===== src/rtl/sig_stream_serializer.sv =====
// rtl/sig_stream_serializer.sv - serializes a 520-bit signer result into a byte stream frame
// Frames are header(optional) + r,s,v MSB first; signer errors become a single 0xEE byte.
module sig_stream_serializer #(
  parameter int HEADER_EN = 1
) (
  input  logic         clk,
  input  logic         rst_n,
  input  logic [519:0] sig_in,
  input  logic         sig_done,
  input  logic         sig_error,
  output logic [7:0]   out_data,
  output logic         out_valid,
  input  logic         out_ready,
  output logic         out_last,
  output logic         busy,
  output logic         drop_flag,
  input  logic         clr_drop
);

  typedef enum logic [1:0] {IDLE, SEND, ERR} state_t;

  localparam int         HDR      = (HEADER_EN != 0) ? 1 : 0;
  localparam logic [6:0] LAST_IDX = 7'(64 + HDR);
  localparam logic [7:0] HDR_BYTE = 8'h5A;
  localparam logic [7:0] ERR_BYTE = 8'hEE;

  state_t         state;
  logic [519:0]   hold;
  logic [6:0]     cnt;
  logic           hs;
  logic           accept;
  logic           drop_evt;

  // Frame position idx maps to the header byte or payload byte k = idx - HDR.
  function automatic logic [7:0] byte_at(input logic [519:0] h, input logic [6:0] idx);
    int k;
    if (HDR == 1 && idx == 7'd0) return HDR_BYTE;
    k = int'(idx) - HDR;
    return h[519 - 8*k -: 8];
  endfunction

  // A new event is taken in IDLE or on the final-byte handshake, so frames can abut.
  assign hs       = out_valid && out_ready;
  assign accept   = (state == IDLE) || (hs && out_last);
  assign drop_evt = (sig_done || sig_error) && !accept;

  always_ff @(posedge clk or negedge rst_n) begin
    if (!rst_n) begin
      state     <= IDLE;
      hold      <= '0;
      cnt       <= '0;
      out_data  <= '0;
      out_valid <= 1'b0;
      out_last  <= 1'b0;
      busy      <= 1'b0;
      drop_flag <= 1'b0;
    end else begin
      if (drop_evt)      drop_flag <= 1'b1;
      else if (clr_drop) drop_flag <= 1'b0;

      if (accept && sig_error) begin
        state     <= ERR;
        busy      <= 1'b1;
        cnt       <= '0;
        out_data  <= ERR_BYTE;
        out_valid <= 1'b1;
        out_last  <= 1'b1;
      end else if (accept && sig_done) begin
        state     <= SEND;
        busy      <= 1'b1;
        hold      <= sig_in;
        cnt       <= '0;
        out_data  <= byte_at(sig_in, 7'd0);
        out_valid <= 1'b1;
        out_last  <= 1'b0;
      end else if (hs && out_last) begin
        state     <= IDLE;
        busy      <= 1'b0;
        out_data  <= '0;
        out_valid <= 1'b0;
        out_last  <= 1'b0;
      end else if (hs) begin
        cnt       <= cnt + 7'd1;
        out_data  <= byte_at(hold, cnt + 7'd1);
        out_last  <= ((cnt + 7'd1) == LAST_IDX);
      end
    end
  end

endmodule


===== config.mk =====
export PLATFORM = asap7
export DESIGN_NAME = sig_stream_serializer
export DESIGN_NICKNAME = d
export VERILOG_FILES = /design/src/rtl/sig_stream_serializer.sv
export SDC_FILE = /design/constraint.sdc
export NUM_CORES = 1
export LEC_CHECK = 0
export ABC_CLOCK_PERIOD_IN_PS = 367
export BUFFER_PORTS_ARGS = -buffer_cell BUFx2_ASAP7_75t_R
export CAP_MARGIN = 0
export CORE_UTILIZATION = 52
export CORNER = TC
export DETAILED_ROUTE_END_ITERATION = 8
export PLACE_DENSITY_LB_ADDON = 0.1
export SYNTH_ARGS = -nofsm -noshare
export SYNTH_HDL_FRONTEND = slang
export SYNTH_SLANG_ARGS = --single-unit

===== constraint.sdc =====
# times in ps, capacitances in fF
create_clock -name clk -period 367 [get_ports clk]
set_clock_uncertainty 15 [all_clocks]
set_input_delay 36.7 -clock clk [delete_from_list [all_inputs] [get_ports clk]]
set_output_delay 36.7 -clock clk [all_outputs]
set_load 0.5 [all_outputs]

======== Word-level counts from Yosys, hierarchy flattened ========
Cells that the tools add are included.
cells by class
  add/subtract/negate cells ............... 3
  equality and inequality tests ........... 2
  shift-type cells ........................ 1
  muxes and demuxes ....................... 27
  bitwise logic cells ..................... 1
  reductions and logical operators ........ 16
operator list
  cell                                                                  count
  527-bit by 12-bit variable part select with 8-bit output              1
  8-bit 2-to-1 mux                                                      6
  7-bit 2-to-1 mux                                                      4
  1-bit 2-to-1 mux                                                      14
  11-bit by 11-bit subtractor with 12-bit output, first input constant  1
  7-bit by 1-bit subtractor with 8-bit output, second input constant    1
  7-bit by 1-bit adder with 7-bit output, second input constant         1
  7-bit equality test, second input constant                            1
  7-bit zero test                                                       1
  2-bit 2-to-1 mux                                                      3
  3-bit nonzero test                                                    2
  1-bit logical AND                                                     5
  2-bit AND reduction                                                   2
  4-bit nonzero test                                                    1
  3-bit != test, second input constant                                  1
  2-bit zero test                                                       1
  1-bit logical OR                                                      2
  2-bit nonzero test                                                    1
  1-bit zero test                                                       1
  1-bit NOT                                                             1
word-level totals
  bits in registers ....................... 540
  input bits .............................. 526
  output and inout port bits .............. 12

======== Depth between registers and ports, before layout ========
Gate-level depths: netlist (run 1).
  depth after elaboration ................. 12
  gate-level depth with buffers ........... 11
  mapped depth without buffers ............ 8

======== Worst setup path before layout (run 1) ========
OpenSTA, ideal clock, no wires.
  path type ............................... register to register
  start point ............................. reg cnt[1]
  end point ............................... reg out_data[1]
  setup time .............................. 20.5 ps
  data arrival time ....................... 324.8 ps
  required time ........................... 331.5 ps
  path slack .............................. 6.7 ps
  cell stages (with the launch flop) ...... 11
  buffers on the path ..................... 2
  path through ............................ DFFASRHQNx1 -> BUFx6f -> OR2x2 -> BUFx3 -> OR5x1 -> INVx1 -> OR3x1 -> AND4x1 -> AND2x2 -> AND3x1 -> AO221x2
between the ends
  cells in the longest elaborated chain, start to end .. 12
  elaborated cells on any way between the ends .. 15
  classes of those cells .................. add/sub: 3; shift: 1; mux: 10; reduce/logical: 1
ends and longest elaborated chain
  what                                                                                    RTL line  source
  start: declaration                                                                      29        logic [6:0] cnt;
  start signal: assignment                                                                83        cnt <= cnt + 7'd1;
  7-bit by 1-bit adder with 7-bit output *                                                84        out_data <= byte_at(hold, cnt + 7'd1);
  branches (longest 6 deep; another with 11-bit by 11-bit subtractor with 12-bit output)  -
  8-bit 2-to-1 mux *                                                                      38        k = int'(idx) - HDR;
  8-bit 2-to-1 mux *                                                                      82        end else if (hs) begin
  8-bit 2-to-1 mux *                                                                      76        end else if (hs && out_last) begin
  8-bit 2-to-1 mux *                                                                      68        end else if (accept && sig_done) begin
  8-bit 2-to-1 mux *                                                                      61        if (accept && sig_error) begin
  end signal: assignment                                                                  73        out_data <= byte_at(sig_in, 7'd0);
  end signal: assignment                                                                  84
  end: declaration                                                                        11        output logic [7:0] out_data,
Mark *: on every way between the ends. The select of a mux whose other input is x is not followed.
A chain may end at the register's enable or synchronous reset.

======== Worst setup path after layout (run 1) ========
  start point ............................. reg cnt[0]
  end point ............................... reg out_data[4]
Same word-level chain as after synthesis.

==> results of run 1 <==
layer usage:
layer	vias up	track usage (%)
M7	-	0
M6	4	0
M5	25	5.18
M4	806	5.16
M3	5083	35.9
M2	21400	38.6
M1	13700	-
layout make-up:
| cell class | count | area [sq um] | share of cell area [%] |
|---|---|---|---|
| clock buffer | 47 | 12.3 | 2.03 |
| tap | 251 | 7.32 | 1.21 |
| tie | 540 | 23.6 | 3.90 |
| inverter | 42 | 1.92 | 0.318 |
| timing repair buffer | 2431 | 189 | 31.2 |
| sequential | 540 | 205 | 33.8 |
| multi-input combinational | 1698 | 165 | 27.3 |
| clock inverter | 9 | 0.948 | 0.157 |
placed cells by master, fill, tap and decap left out, types with 9 or more instances in the layout:
cell / instances
TIEHIx1: 540
BUFx3: 105
BUFx16f: 31
DFFASRHQNx1: 540
AND3x1: 34
OA222x2: 24
NAND2x1: 23
OAI21x1: 17
INVx1: 39
NOR2x1: 514
AND2x2: 77
OA22x2: 132
OR3x1: 29
OA211x2: 41
AOI21x1: 9
BUFx2: 2237
INVx3: 9
OA21x2: 27
BUFx10: 13
AO32x1: 16
AO21x1: 661
BUFx12f: 10
OR2x2: 16
BUFx6f: 61
OAI22x1: 20
through the flow:
| stage | instance area, sq um | setup TNS [ps] | hold slack (ps) | worst slack, ps | util, % |
|---|---|---|---|---|---|
| finish | 605 | -231 | -30.0 | -28.5 | 82.3 |
| global route | 605 | -286 | -34.6 | -30.4 | 82.3 |
| CTS | 535 | -129 | -65.1 | -17.5 | 72.8 |
| detailed placement | 463 | -119 | 33.8 | -18.6 | 63.0 |
| global placement | 463 | -120 | 34.0 | -17.3 | 63.0 |
| floorplan | 410 | 0 | 0.537 | 6.71 | - |
worst min-delay path, cell delays in order:
cell,delay (ps)
BUFx2,15
BUFx2,17
BUFx2,19
AO21x1,20
synth_stat cells, types with 8 or more instances:
master       instances
OR2x2               17
NOR2x1             515
OAI22x1             20
AO221x1              8
XNOR2x2              8
OA222x2             24
AND3x1              34
OA211x2             41
INVx1               39
BUFx3               26
AND2x2              80
OA22x2             132
AOI21x1              9
AO21x1             661
AO32x1              16
DFFASRHQNx1        540
BUFx2              169
NAND2x1             26
OAI21x1             17
OA21x2              27
OR3x1               29
state kept, by name (all words and copies together), names as in the netlist:
| register | count |
|---|---|
| hold | 520 |
| out_data | 8 |
| cnt | 7 |
| state | 2 |
| busy | 1 |
| drop_flag | 1 |
| out_last | 1 |
cell families (layout without fill, tap and decap cells):
logic type	after synthesis	in the layout	synth area share, %
AOI/OAI and AO/OA	967	967	25.8
and+or+nand+nor	722	722	16.5
DFF	540	540	52.9
buffers and inverters	241	2529	4.41
xor gates and xnor gates	9	9	0.373
other	1	540	0.0113
how the worst max path moves through the flow:
| stage | start | end | cells past startpoint |
|---|---|---|---|
| after floorplan | cnt[1] | out_data[1] | 10 |
| after global placement | cnt[0] | out_data[7] | 9 |
| after detailed placement | cnt[0] | out_data[1] | 9 |
| after CTS | cnt[1] | out_data[5] | 10 |
| after global routing | cnt[1] | out_data[4] | 11 |
| final | cnt[0] | out_data[4] | 10 |
repair_timing:
action / 4_1_cts / 5_1_grt
setup buffers: 7 / 8
hold endpoints to repair: 729 / 532
gates cloned: 5 / 4
pin swaps: 7 / 5
hold buffers: 771 / 927
setup endpoints to repair: 8 / 60
power groups by stage:
stage,clock (mW),combinational (mW),sequential (mW)
2_1_floorplan,0,3.60,3.54
3_3_place_gp,0,4.53,3.72
3_5_place_dp,0,4.57,3.71
4_1_cts,1.34,4.96,3.68
5_1_grt,1.38,5.62,3.75
6_report,1.35,5.50,3.74
==> results.sh, run 1 <==
export IMPL_ys_ff_latch=540
export IMPL_cts_path_max_buffers=3
export IMPL_routed_wl_um=15400
export IMPL_io_buffers=537
export IMPL_p_switching_mw=3.90
export IMPL_worstPathRequired_ps=432
export IMPL_timing_fmax_mhz=2530
export IMPL_min_path_type="in -> reg"
export IMPL_maxCapViolations=0
export IMPL_dpl_hpwl_um=8980
export IMPL_drtIter0Drc=1357
export IMPL_worstSetupPathType="reg -> reg"
export IMPL_timing_final_ws_setup_ps=-28.5
export IMPL_p_per_area_nw_per_um2=17500
export IMPL_path_buf_inv=3
export IMPL_yosys_warnings=1
export IMPL_ctsHtreeMaxLevel=1
export IMPL_hold_end="hold[234]"
export IMPL_crit_family="compound AO/OA/AOI/OAI gates"
export IMPL_swShare_pct=36.9
export IMPL_wl_per_cell_um=2.77
export IMPL_first_global_vias=31200
export IMPL_overflow=0
export IMPL_cts_tree="done"
export IMPL_slew_headroom_pct=48.3
export IMPL_drcViolationCount=0
export IMPL_track_usage_pct=17.2
export IMPL_r2r_end="out_data[4]"
export IMPL_path_cells="BUFx6f -> INVx3 -> NAND2x2 -> BUFx6f -> OA22x2 -> OA211x2 -> OA21x2 -> AO21x1 -> NAND3x1 -> AO21x1"
export IMPL_p_leak_nw=444
export IMPL_routed_top_layer="M7"
export IMPL_crit_arrival_ps=460
export IMPL_yosysSeqAreaShare_pct=52.9
export IMPL_finalPower_mw=10.6
export IMPL_critPathMaxStageDelay_ps=71
export IMPL_drtPass1Iterations=5
export IMPL_root_buffer="BUFx8"
export IMPL_holdPathStages=4
export IMPL_slew_violations=0
export IMPL_clkTransAtPathRegs_ps=20
export IMPL_area_growth_pct=56.5
export IMPL_outcome="finished with violations"
export IMPL_cp_slowest_cell="DFFASRHQNx1"
export IMPL_path_max_fanout=27
export IMPL_fin_crit_sh_pct=108
export IMPL_routabilityCongestion=0.626
export IMPL_dieHeight_um=29.3
export IMPL_end_kind="register"
export IMPL_synth_top_area_cell="DFFASRHQNx1"
export IMPL_pwr_share_comb_pct=51.9
export IMPL_rsz0062_at_grt="yes"
export IMPL_netlist_instances=2480
export IMPL_setup_violations=23
export IMPL_wl_m2_um=4010
export IMPL_initial_core_util_pct=52.6
export IMPL_chipWidth_um=29.3
export IMPL_grt_pass1_wl_um=18400
export IMPL_reg2regPathDepth=10
export IMPL_cts_sinks=540
export IMPL_netlist_area_sq_um=387
export IMPL_min_delay_start="sig_in[234]"
export IMPL_synth_area_leaders="DFFASRHQNx1 (53%), AO21x1 (15%), NOR2x1 (12%), OA22x2 (5.0%), BUFx2 (3.2%)"
export IMPL_tightest_slew_ps=166
export IMPL_yosys_most_used_dff="DFFASRHQNx1"
export IMPL_r2r_slack_ps=-28
export IMPL_core_rowCount=100
export IMPL_fillCellCount=2769
export IMPL_vias=41000
export IMPL_period_minus_slack_ps=395
export IMPL_vias_per_cell=7.37
export IMPL_m3_length_um=8010
export IMPL_grt_max_degree=119
export IMPL_synth_avg_cell_area_sq_um=0.156
export IMPL_fin_cells=5558
export IMPL_hold_violations=328
export IMPL_violations="negative hold slack, negative setup slack"
export IMPL_worstReg2RegStart="cnt[0]"
export IMPL_routed_wl_m4_um=2450
export IMPL_pwr_share_seq_pct=35.3
export IMPL_place_inst=3780
export IMPL_startpoint_type="register"
export IMPL_numCtsBuffers=30
export IMPL_p_clk_share_pct=12.8
export IMPL_layout_drive_gt1_share_pct=53.4
export IMPL_die_area_sq_um=857
export IMPL_ios=538
export IMPL_internal_power_mw=6.69
export IMPL_async_reset_ff_share_pct=100
export IMPL_whs_ps=-30.0
export IMPL_diodes=0
export IMPL_synth_top_cell_area_share_pct=52.9
export IMPL_fp_coreArea_sq_um=735
export IMPL_nets=5809
export IMPL_vdd_drop_max_v=0.0112
export IMPL_drtAntennaViolNets=0
export IMPL_worstSkewPairLatency_ps=110
export IMPL_ys_types=44
No activity file was read; power rests on OpenSTA's default activity.
==> inputs of run 2 (changes only) <==
--- a/config.mk
+++ b/config.mk
@@ -8,6 +8,7 @@
 export ABC_CLOCK_PERIOD_IN_PS = 367
 export BUFFER_PORTS_ARGS = -buffer_cell BUFx2_ASAP7_75t_R
 export CAP_MARGIN = 0
+export CORE_ASPECT_RATIO = 1.4
 export CORE_UTILIZATION = 52
 export CORNER = TC
 export DETAILED_ROUTE_END_ITERATION = 8
==> run 2 against run 1 <==
The run ends with negative hold slack, max-slew violations, negative setup slack unresolved. Combinational power increased by 4.0%. Maximum frequency decreased by 6.5%. Sequential cell count unchanged. Cell count increased by 0.22%. Critical path depth decreased by 2. Count of clock-buffer cells in the layout decreased by 3. Power increased by 0.94%. Critical path type unchanged. Largest power group unchanged. Highest routed layer unchanged.
==> results.sh, run 2 (synthesis gave the netlist of run 1 again) <==
export IMPL_regMostFlops="hold"
export IMPL_crit_arrival_ps=499
export IMPL_setup_violations=60
export IMPL_startpoint_type="register"
export IMPL_largest_reg_flops=520
export IMPL_fillCellCount=2658
export IMPL_cts_tree="done"
export IMPL_diodes=0
export IMPL_tightest_slew_ps=351
export IMPL_timing_fmax_mhz=2360
export IMPL_first_global_vias=31100
export IMPL_pwr_share_comb_pct=53.5
export IMPL_worstSkewPairLatency_ps=104
export IMPL_ctsHtreeMaxLevel=1
export IMPL_holdPathStages=4
export IMPL_drtIter0Drc=1321
export IMPL_numCtsBuffers=28
export IMPL_period_minus_slack_ps=423
export IMPL_dpl_hpwl_um=9020
export IMPL_fp_coreArea_sq_um=739
export IMPL_reg2regPathDepth=8
export IMPL_drtPass1Iterations=4
export IMPL_p_per_area_nw_per_um2=17500
export IMPL_clkTransAtPathRegs_ps=19
export IMPL_worstReg2RegStart="out_last"
export IMPL_reg_largest_list="hold: 520 flops, out_data: 8 flops, cnt: 7 flops"
export IMPL_initial_core_util_pct=52.3
export IMPL_ios=538
export IMPL_track_usage_pct=17.2
export IMPL_outcome="finished with violations"
export IMPL_swShare_pct=36.7
export IMPL_whs_ps=-29.0
export IMPL_routed_wl_um=15600
export IMPL_fin_crit_sh_pct=115
export IMPL_worstPathRequired_ps=443
export IMPL_hold_violations=275
export IMPL_final_common_cell="BUFx2"
export IMPL_layout_common_cells="BUFx2 (2,233), AO21x1 (659), DFFASRHQNx1 (540), TIEHIx1 (540), NOR2x1 (494)"
export IMPL_r2r_slack_ps=-56
export IMPL_internal_power_mw=6.77
export IMPL_routabilityCongestion=0.656
export IMPL_min_path_type="in -> reg"
export IMPL_finalPower_mw=10.7
export IMPL_drcViolationCount=0
export IMPL_grt_pass1_wl_um=18300
export IMPL_nets=5842
export IMPL_root_buffer="BUFx8"
export IMPL_vias_per_cell=7.37
export IMPL_slew_headroom_pct=-9.62
export IMPL_cts_path_max_buffers=3
export IMPL_worstSetupPathType="reg -> reg"
export IMPL_chipWidth_um=25.0
export IMPL_end_kind="register"
export IMPL_vias=41000
export IMPL_p_leak_nw=454
export IMPL_drtAntennaViolNets=0
export IMPL_slew_violations=36
export IMPL_pwr_share_seq_pct=35.0
export IMPL_overflow=0
export IMPL_min_delay_start="sig_in[458]"
export IMPL_p_switching_mw=3.93
export IMPL_core_rowCount=119
export IMPL_layout_drive_gt1_share_pct=54.1
export IMPL_grt_max_degree=128
export IMPL_dieHeight_um=34.3
export IMPL_die_area_sq_um=858
export IMPL_maxCapViolations=0
export IMPL_area_growth_pct=57.8
export IMPL_path_max_fanout=127
export IMPL_hold_end="hold[458]"
export IMPL_timing_final_ws_setup_ps=-56.2
export IMPL_p_clk_share_pct=11.5
export IMPL_rsz0062_at_grt="yes"
export IMPL_vdd_drop_max_v=0.00727
export IMPL_cts_sinks=540
export IMPL_r2r_end="hold[345]"
export IMPL_wl_per_cell_um=2.80
export IMPL_violations="negative hold slack, max-slew violations, negative setup slack"
export IMPL_io_buffers=537
==> run 2: worst max-delay path: stages, from the launching register on <==
cell,delay [ps]
DFFASRHQNx1,63
INVx1,17
AND3x2,33
OR2x6,25
NAND2x2,12
NOR2x2,21
BUFx24,35
NOR2x1,45
AO21x1,33
==> run 2: how the worst max path moves through the flow <==
stage | start | endpoint | slack, ps | depth (start not counted)
2_1_floorplan | cnt[1] | out_data[1] | 7 | 10
3_3_place_gp | cnt[1] | out_data[3] | -16 | 10
3_5_place_dp | cnt[1] | out_data[3] | -20 | 10
4_1_cts | cnt[1] | out_data[4] | -20 | 9
5_1_grt | out_last | hold[248] | -42 | 9
6_report | out_last | hold[345] | -56 | 8
==> run 2: power by group through the flow <==
stage	combinational (mW)	sequential, mW	clock (mW)
after CTS	5.00	3.67	1.21
after floorplan	3.60	3.54	0
final	5.72	3.74	1.23
after detailed placement	4.60	3.70	0
after global routing	5.84	3.76	1.25
after global placement	4.56	3.71	0
==> run 2: cell type report <==
| class | count | area [sq um] | share of cell area, % |
|---|---|---|---|
| sequential | 540 | 205 | 33.5 |
| timing repair buffer | 2466 | 195 | 32.0 |
| tie | 540 | 23.6 | 3.87 |
| multi-input combinational | 1698 | 167 | 27.3 |
| clock buffer | 44 | 11.0 | 1.80 |
| tap | 238 | 6.94 | 1.14 |
| clock inverter | 2 | 0.160 | 0.0263 |
| inverter | 42 | 1.91 | 0.313 |
==> run 2: repair_timing <==
item	in CTS	in global routing
pin swaps	1	16
setup buffers	7	28
hold endpoints to repair	788	532
gates resized for setup	18	106
hold buffers	767	929
gates cloned	3	14
endpoints found under the setup margin	8	176
==> run 2: through the flow <==
stage | instances | cell area, sq um | setup slack [ps] | setup TNS, ps | utilization (%)
6_report | 5570 | 610 | -56.2 | -1484 | 82.6
5_1_grt | 5570 | 610 | -41.6 | -1144 | 82.6
2_1_floorplan | 3019 | 410 | 6.71 | 0 | -
3_5_place_dp | 3776 | 463 | -20.0 | -79.3 | 62.7
4_1_cts | 4599 | 532 | -20.4 | -121 | 72.0
3_3_place_gp | 3776 | 463 | -16.2 | -71.3 | 62.7
==> run 2: metal layers <==
metal	part of all wire [%]	up-vias	global-route usage, %	wire length, um
M1	-	13700	-	-
M2	26	21400	38.7	4030
M3	52	5187	36.9	8160
M4	16	686	4.47	2570
M5	5.3	12	4.13	826
M6	0.051	4	0.00733	8
M7	0.058	-	0.0899	9
==> inputs of run 3 (changes only) <==
--- a/config.mk
+++ b/config.mk
@@ -9,8 +9,9 @@
 export BUFFER_PORTS_ARGS = -buffer_cell BUFx2_ASAP7_75t_R
 export CAP_MARGIN = 0
 export CORE_ASPECT_RATIO = 1.4
-export CORE_UTILIZATION = 52
+export CORE_UTILIZATION = 53
 export CORNER = TC
+export CTS_BUF_LIST = BUFx2_ASAP7_75t_R
 export DETAILED_ROUTE_END_ITERATION = 8
 export PLACE_DENSITY_LB_ADDON = 0.1
 export SYNTH_ARGS = -nofsm -noshare
==> run 3 against run 2 <==
The run ends with negative hold slack, negative setup slack unresolved. Global-route usage up 0.41 points. Non-clock buffer count down 25. Combinational power down 7.7%. Count of clock-buffer cells in the layout up 82. Die area down 1.8%. Register-to-register slack better by 31 ps. Clock power down 17%. Highest routed layer unchanged.
==> results.sh, run 3 (synthesis gave the netlist of run 1 again) <==
export IMPL_maxCapViolations=0
export IMPL_routabilityCongestion=0.625
export IMPL_dieHeight_um=34.0
export IMPL_drtPass1Iterations=4
export IMPL_violations="negative hold slack, negative setup slack"
export IMPL_whs_ps=-57.0
export IMPL_dpl_hpwl_um=8950
export IMPL_multi_input_area_sq_um=165
export IMPL_track_usage_pct=17.6
export IMPL_grt_pass1_wl_um=18400
export IMPL_crit_arrival_ps=481
export IMPL_root_buffer="BUFx2"
export IMPL_timing_final_ws_setup_ps=-25.5
export IMPL_slew_violations=0
export IMPL_drcViolationCount=0
export IMPL_vias_per_cell=7.37
export IMPL_hold_violations=377
export IMPL_cts_path_max_buffers=3
export IMPL_fin_crit_sh_pct=107
export IMPL_io_buffers=537
export IMPL_chipWidth_um=24.8
export IMPL_numCtsBuffers=89
export IMPL_reg_largest_list="hold: 520 flops, out_data: 8 flops, cnt: 7 flops"
export IMPL_gr_usage_m4_pct=5.75
export IMPL_layout_drive_gt1_share_pct=54.2
export IMPL_layout_common_cells="BUFx2 (2,389), AO21x1 (659), DFFASRHQNx1 (540), TIEHIx1 (540), NOR2x1 (515)"
export IMPL_grt_max_degree=108
export IMPL_min_path_type="in -> reg"
export IMPL_area_growth_pct=54.9
export IMPL_fp_coreArea_sq_um=726
export IMPL_diodes=0
export IMPL_rsz0062_at_grt="yes"
export IMPL_vias=41500
export IMPL_drtIter0Drc=1329
export IMPL_timing_fmax_mhz=2550
export IMPL_die_area_sq_um=843
export IMPL_use_m3_pct=37.4
export IMPL_largest_reg_flops=520
export IMPL_tightest_slew_ps=257
export IMPL_p_leak_nw=424
export IMPL_worstPathRequired_ps=456
export IMPL_initial_core_util_pct=53.3
export IMPL_path_max_fanout=6
export IMPL_worstSetupPathType="reg -> reg"
export IMPL_nets=5878
export IMPL_grt_use_m2_pct=38.4
export IMPL_finalPower_mw=9.99
export IMPL_first_global_vias=31900
export IMPL_overflow=0
export IMPL_fillCellCount=2655
export IMPL_ctsHtreeMaxLevel=3
export IMPL_cts_sinks=540
export IMPL_drtAntennaViolNets=0
export IMPL_register_area_sq_um=205
export IMPL_p_per_area_nw_per_um2=16700
export IMPL_busiest_layer="M2"
export IMPL_end_kind="register"
export IMPL_slew_headroom_pct=19.7
export IMPL_core_rowCount=118
export IMPL_final_common_cell="BUFx2"
export IMPL_period_minus_slack_ps=392
export IMPL_outcome="finished with violations"
export IMPL_clkTransAtPathRegs_ps=35
export IMPL_startpoint_type="register"
export IMPL_ios=538
export IMPL_routed_wl_um=15500
export IMPL_worstSkewPairLatency_ps=132
export IMPL_cts_tree="done"
export IMPL_vdd_drop_max_v=0.00683
export IMPL_wl_per_cell_um=2.75
export IMPL_regMostFlops="hold"
export IMPL_setup_violations=33
export IMPL_r2r_slack_ps=-25
==> run 3: cell types whose count changed in the layout (fill, tap and decap cells not counted), sizes merged <==
cell | previous run | this run
BUF | 2510 | 2567
INV | 44 | 56
==> run 3: worst paths after layout <==
check,start,cells after the start,end
min in group asynchronous,rst_n,6,hold[270]
min,sig_in[429],4,hold[429]
min reg2reg,state[0],1,state[0]
max in group asynchronous,rst_n,7,hold[416]
max,cnt[0],9,out_data[4]
max reg2reg,cnt[0],9,out_data[4]
==> run 3: final cells by class <==
| type | instances | area share (%) |
|---|---|---|
| inverters | 42 | 0.321 |
| clock inverters | 14 | 0.146 |
| well taps | 236 | 1.15 |
| multi-input cells | 1698 | 27.6 |
| repair buffers | 2441 | 31.2 |
| clock buffers | 126 | 1.53 |
| flip-flops and latches | 540 | 34.2 |
| tie cells | 540 | 3.94 |
==> run 3: critical path, cell delays in order, from the launching register on <==
cell	delay [ps]
DFFASRHQNx1	78
BUFx3	32
AND4x2	45
AOI21x1	27
BUFx6f	30
AO21x2	32
AO21x1	27
OA211x2	42
NAND3x1	15
AO21x1	22
==> run 3: through the flow <==
stage / TNS, ps / cell area, sq um / utilization [%] / cells / worst slack, ps
global route: -181 / 599 / 82.5 / 5637 / -21.3
floorplan: 0 / 410 / - / 3019 / 6.71
finish: -285 / 599 / 82.5 / 5637 / -25.5
global placement: -41.9 / 462 / 63.6 / 3765 / -10.5
detailed placement: -63.3 / 462 / 63.6 / 3765 / -12.2
CTS: -76.0 / 530 / 73.0 / 4692 / -15.1
==> run 3: power breakdown <==
| part | internal, mW | switching (mW) |
|---|---|---|
| clock | 0.349 | 0.670 |
| sequential | 2.95 | 0.740 |
| combinational | 2.83 | 2.44 |
| total | 6.14 | 3.85 |
==> run 3: metal layers <==
metal | wire, um | share of wire (%) | vias up
M1 | - | - | 13800
M2 | 3990 | 26 | 21500
M3 | 8060 | 52 | 5369
M4 | 2580 | 17 | 760
M5 | 825 | 5.3 | 18
M6 | 10 | 0.065 | 10
M7 | 12 | 0.078 | -
==> run 3: timing repair <==
action,in CTS,in global routing
hold buffers,783,942
setup buffers,2,3
endpoints found under the hold margin,1080,541
endpoints found under the setup margin,8,12
pin swaps,6,4
cloned,2,0
gates resized for setup,12,3
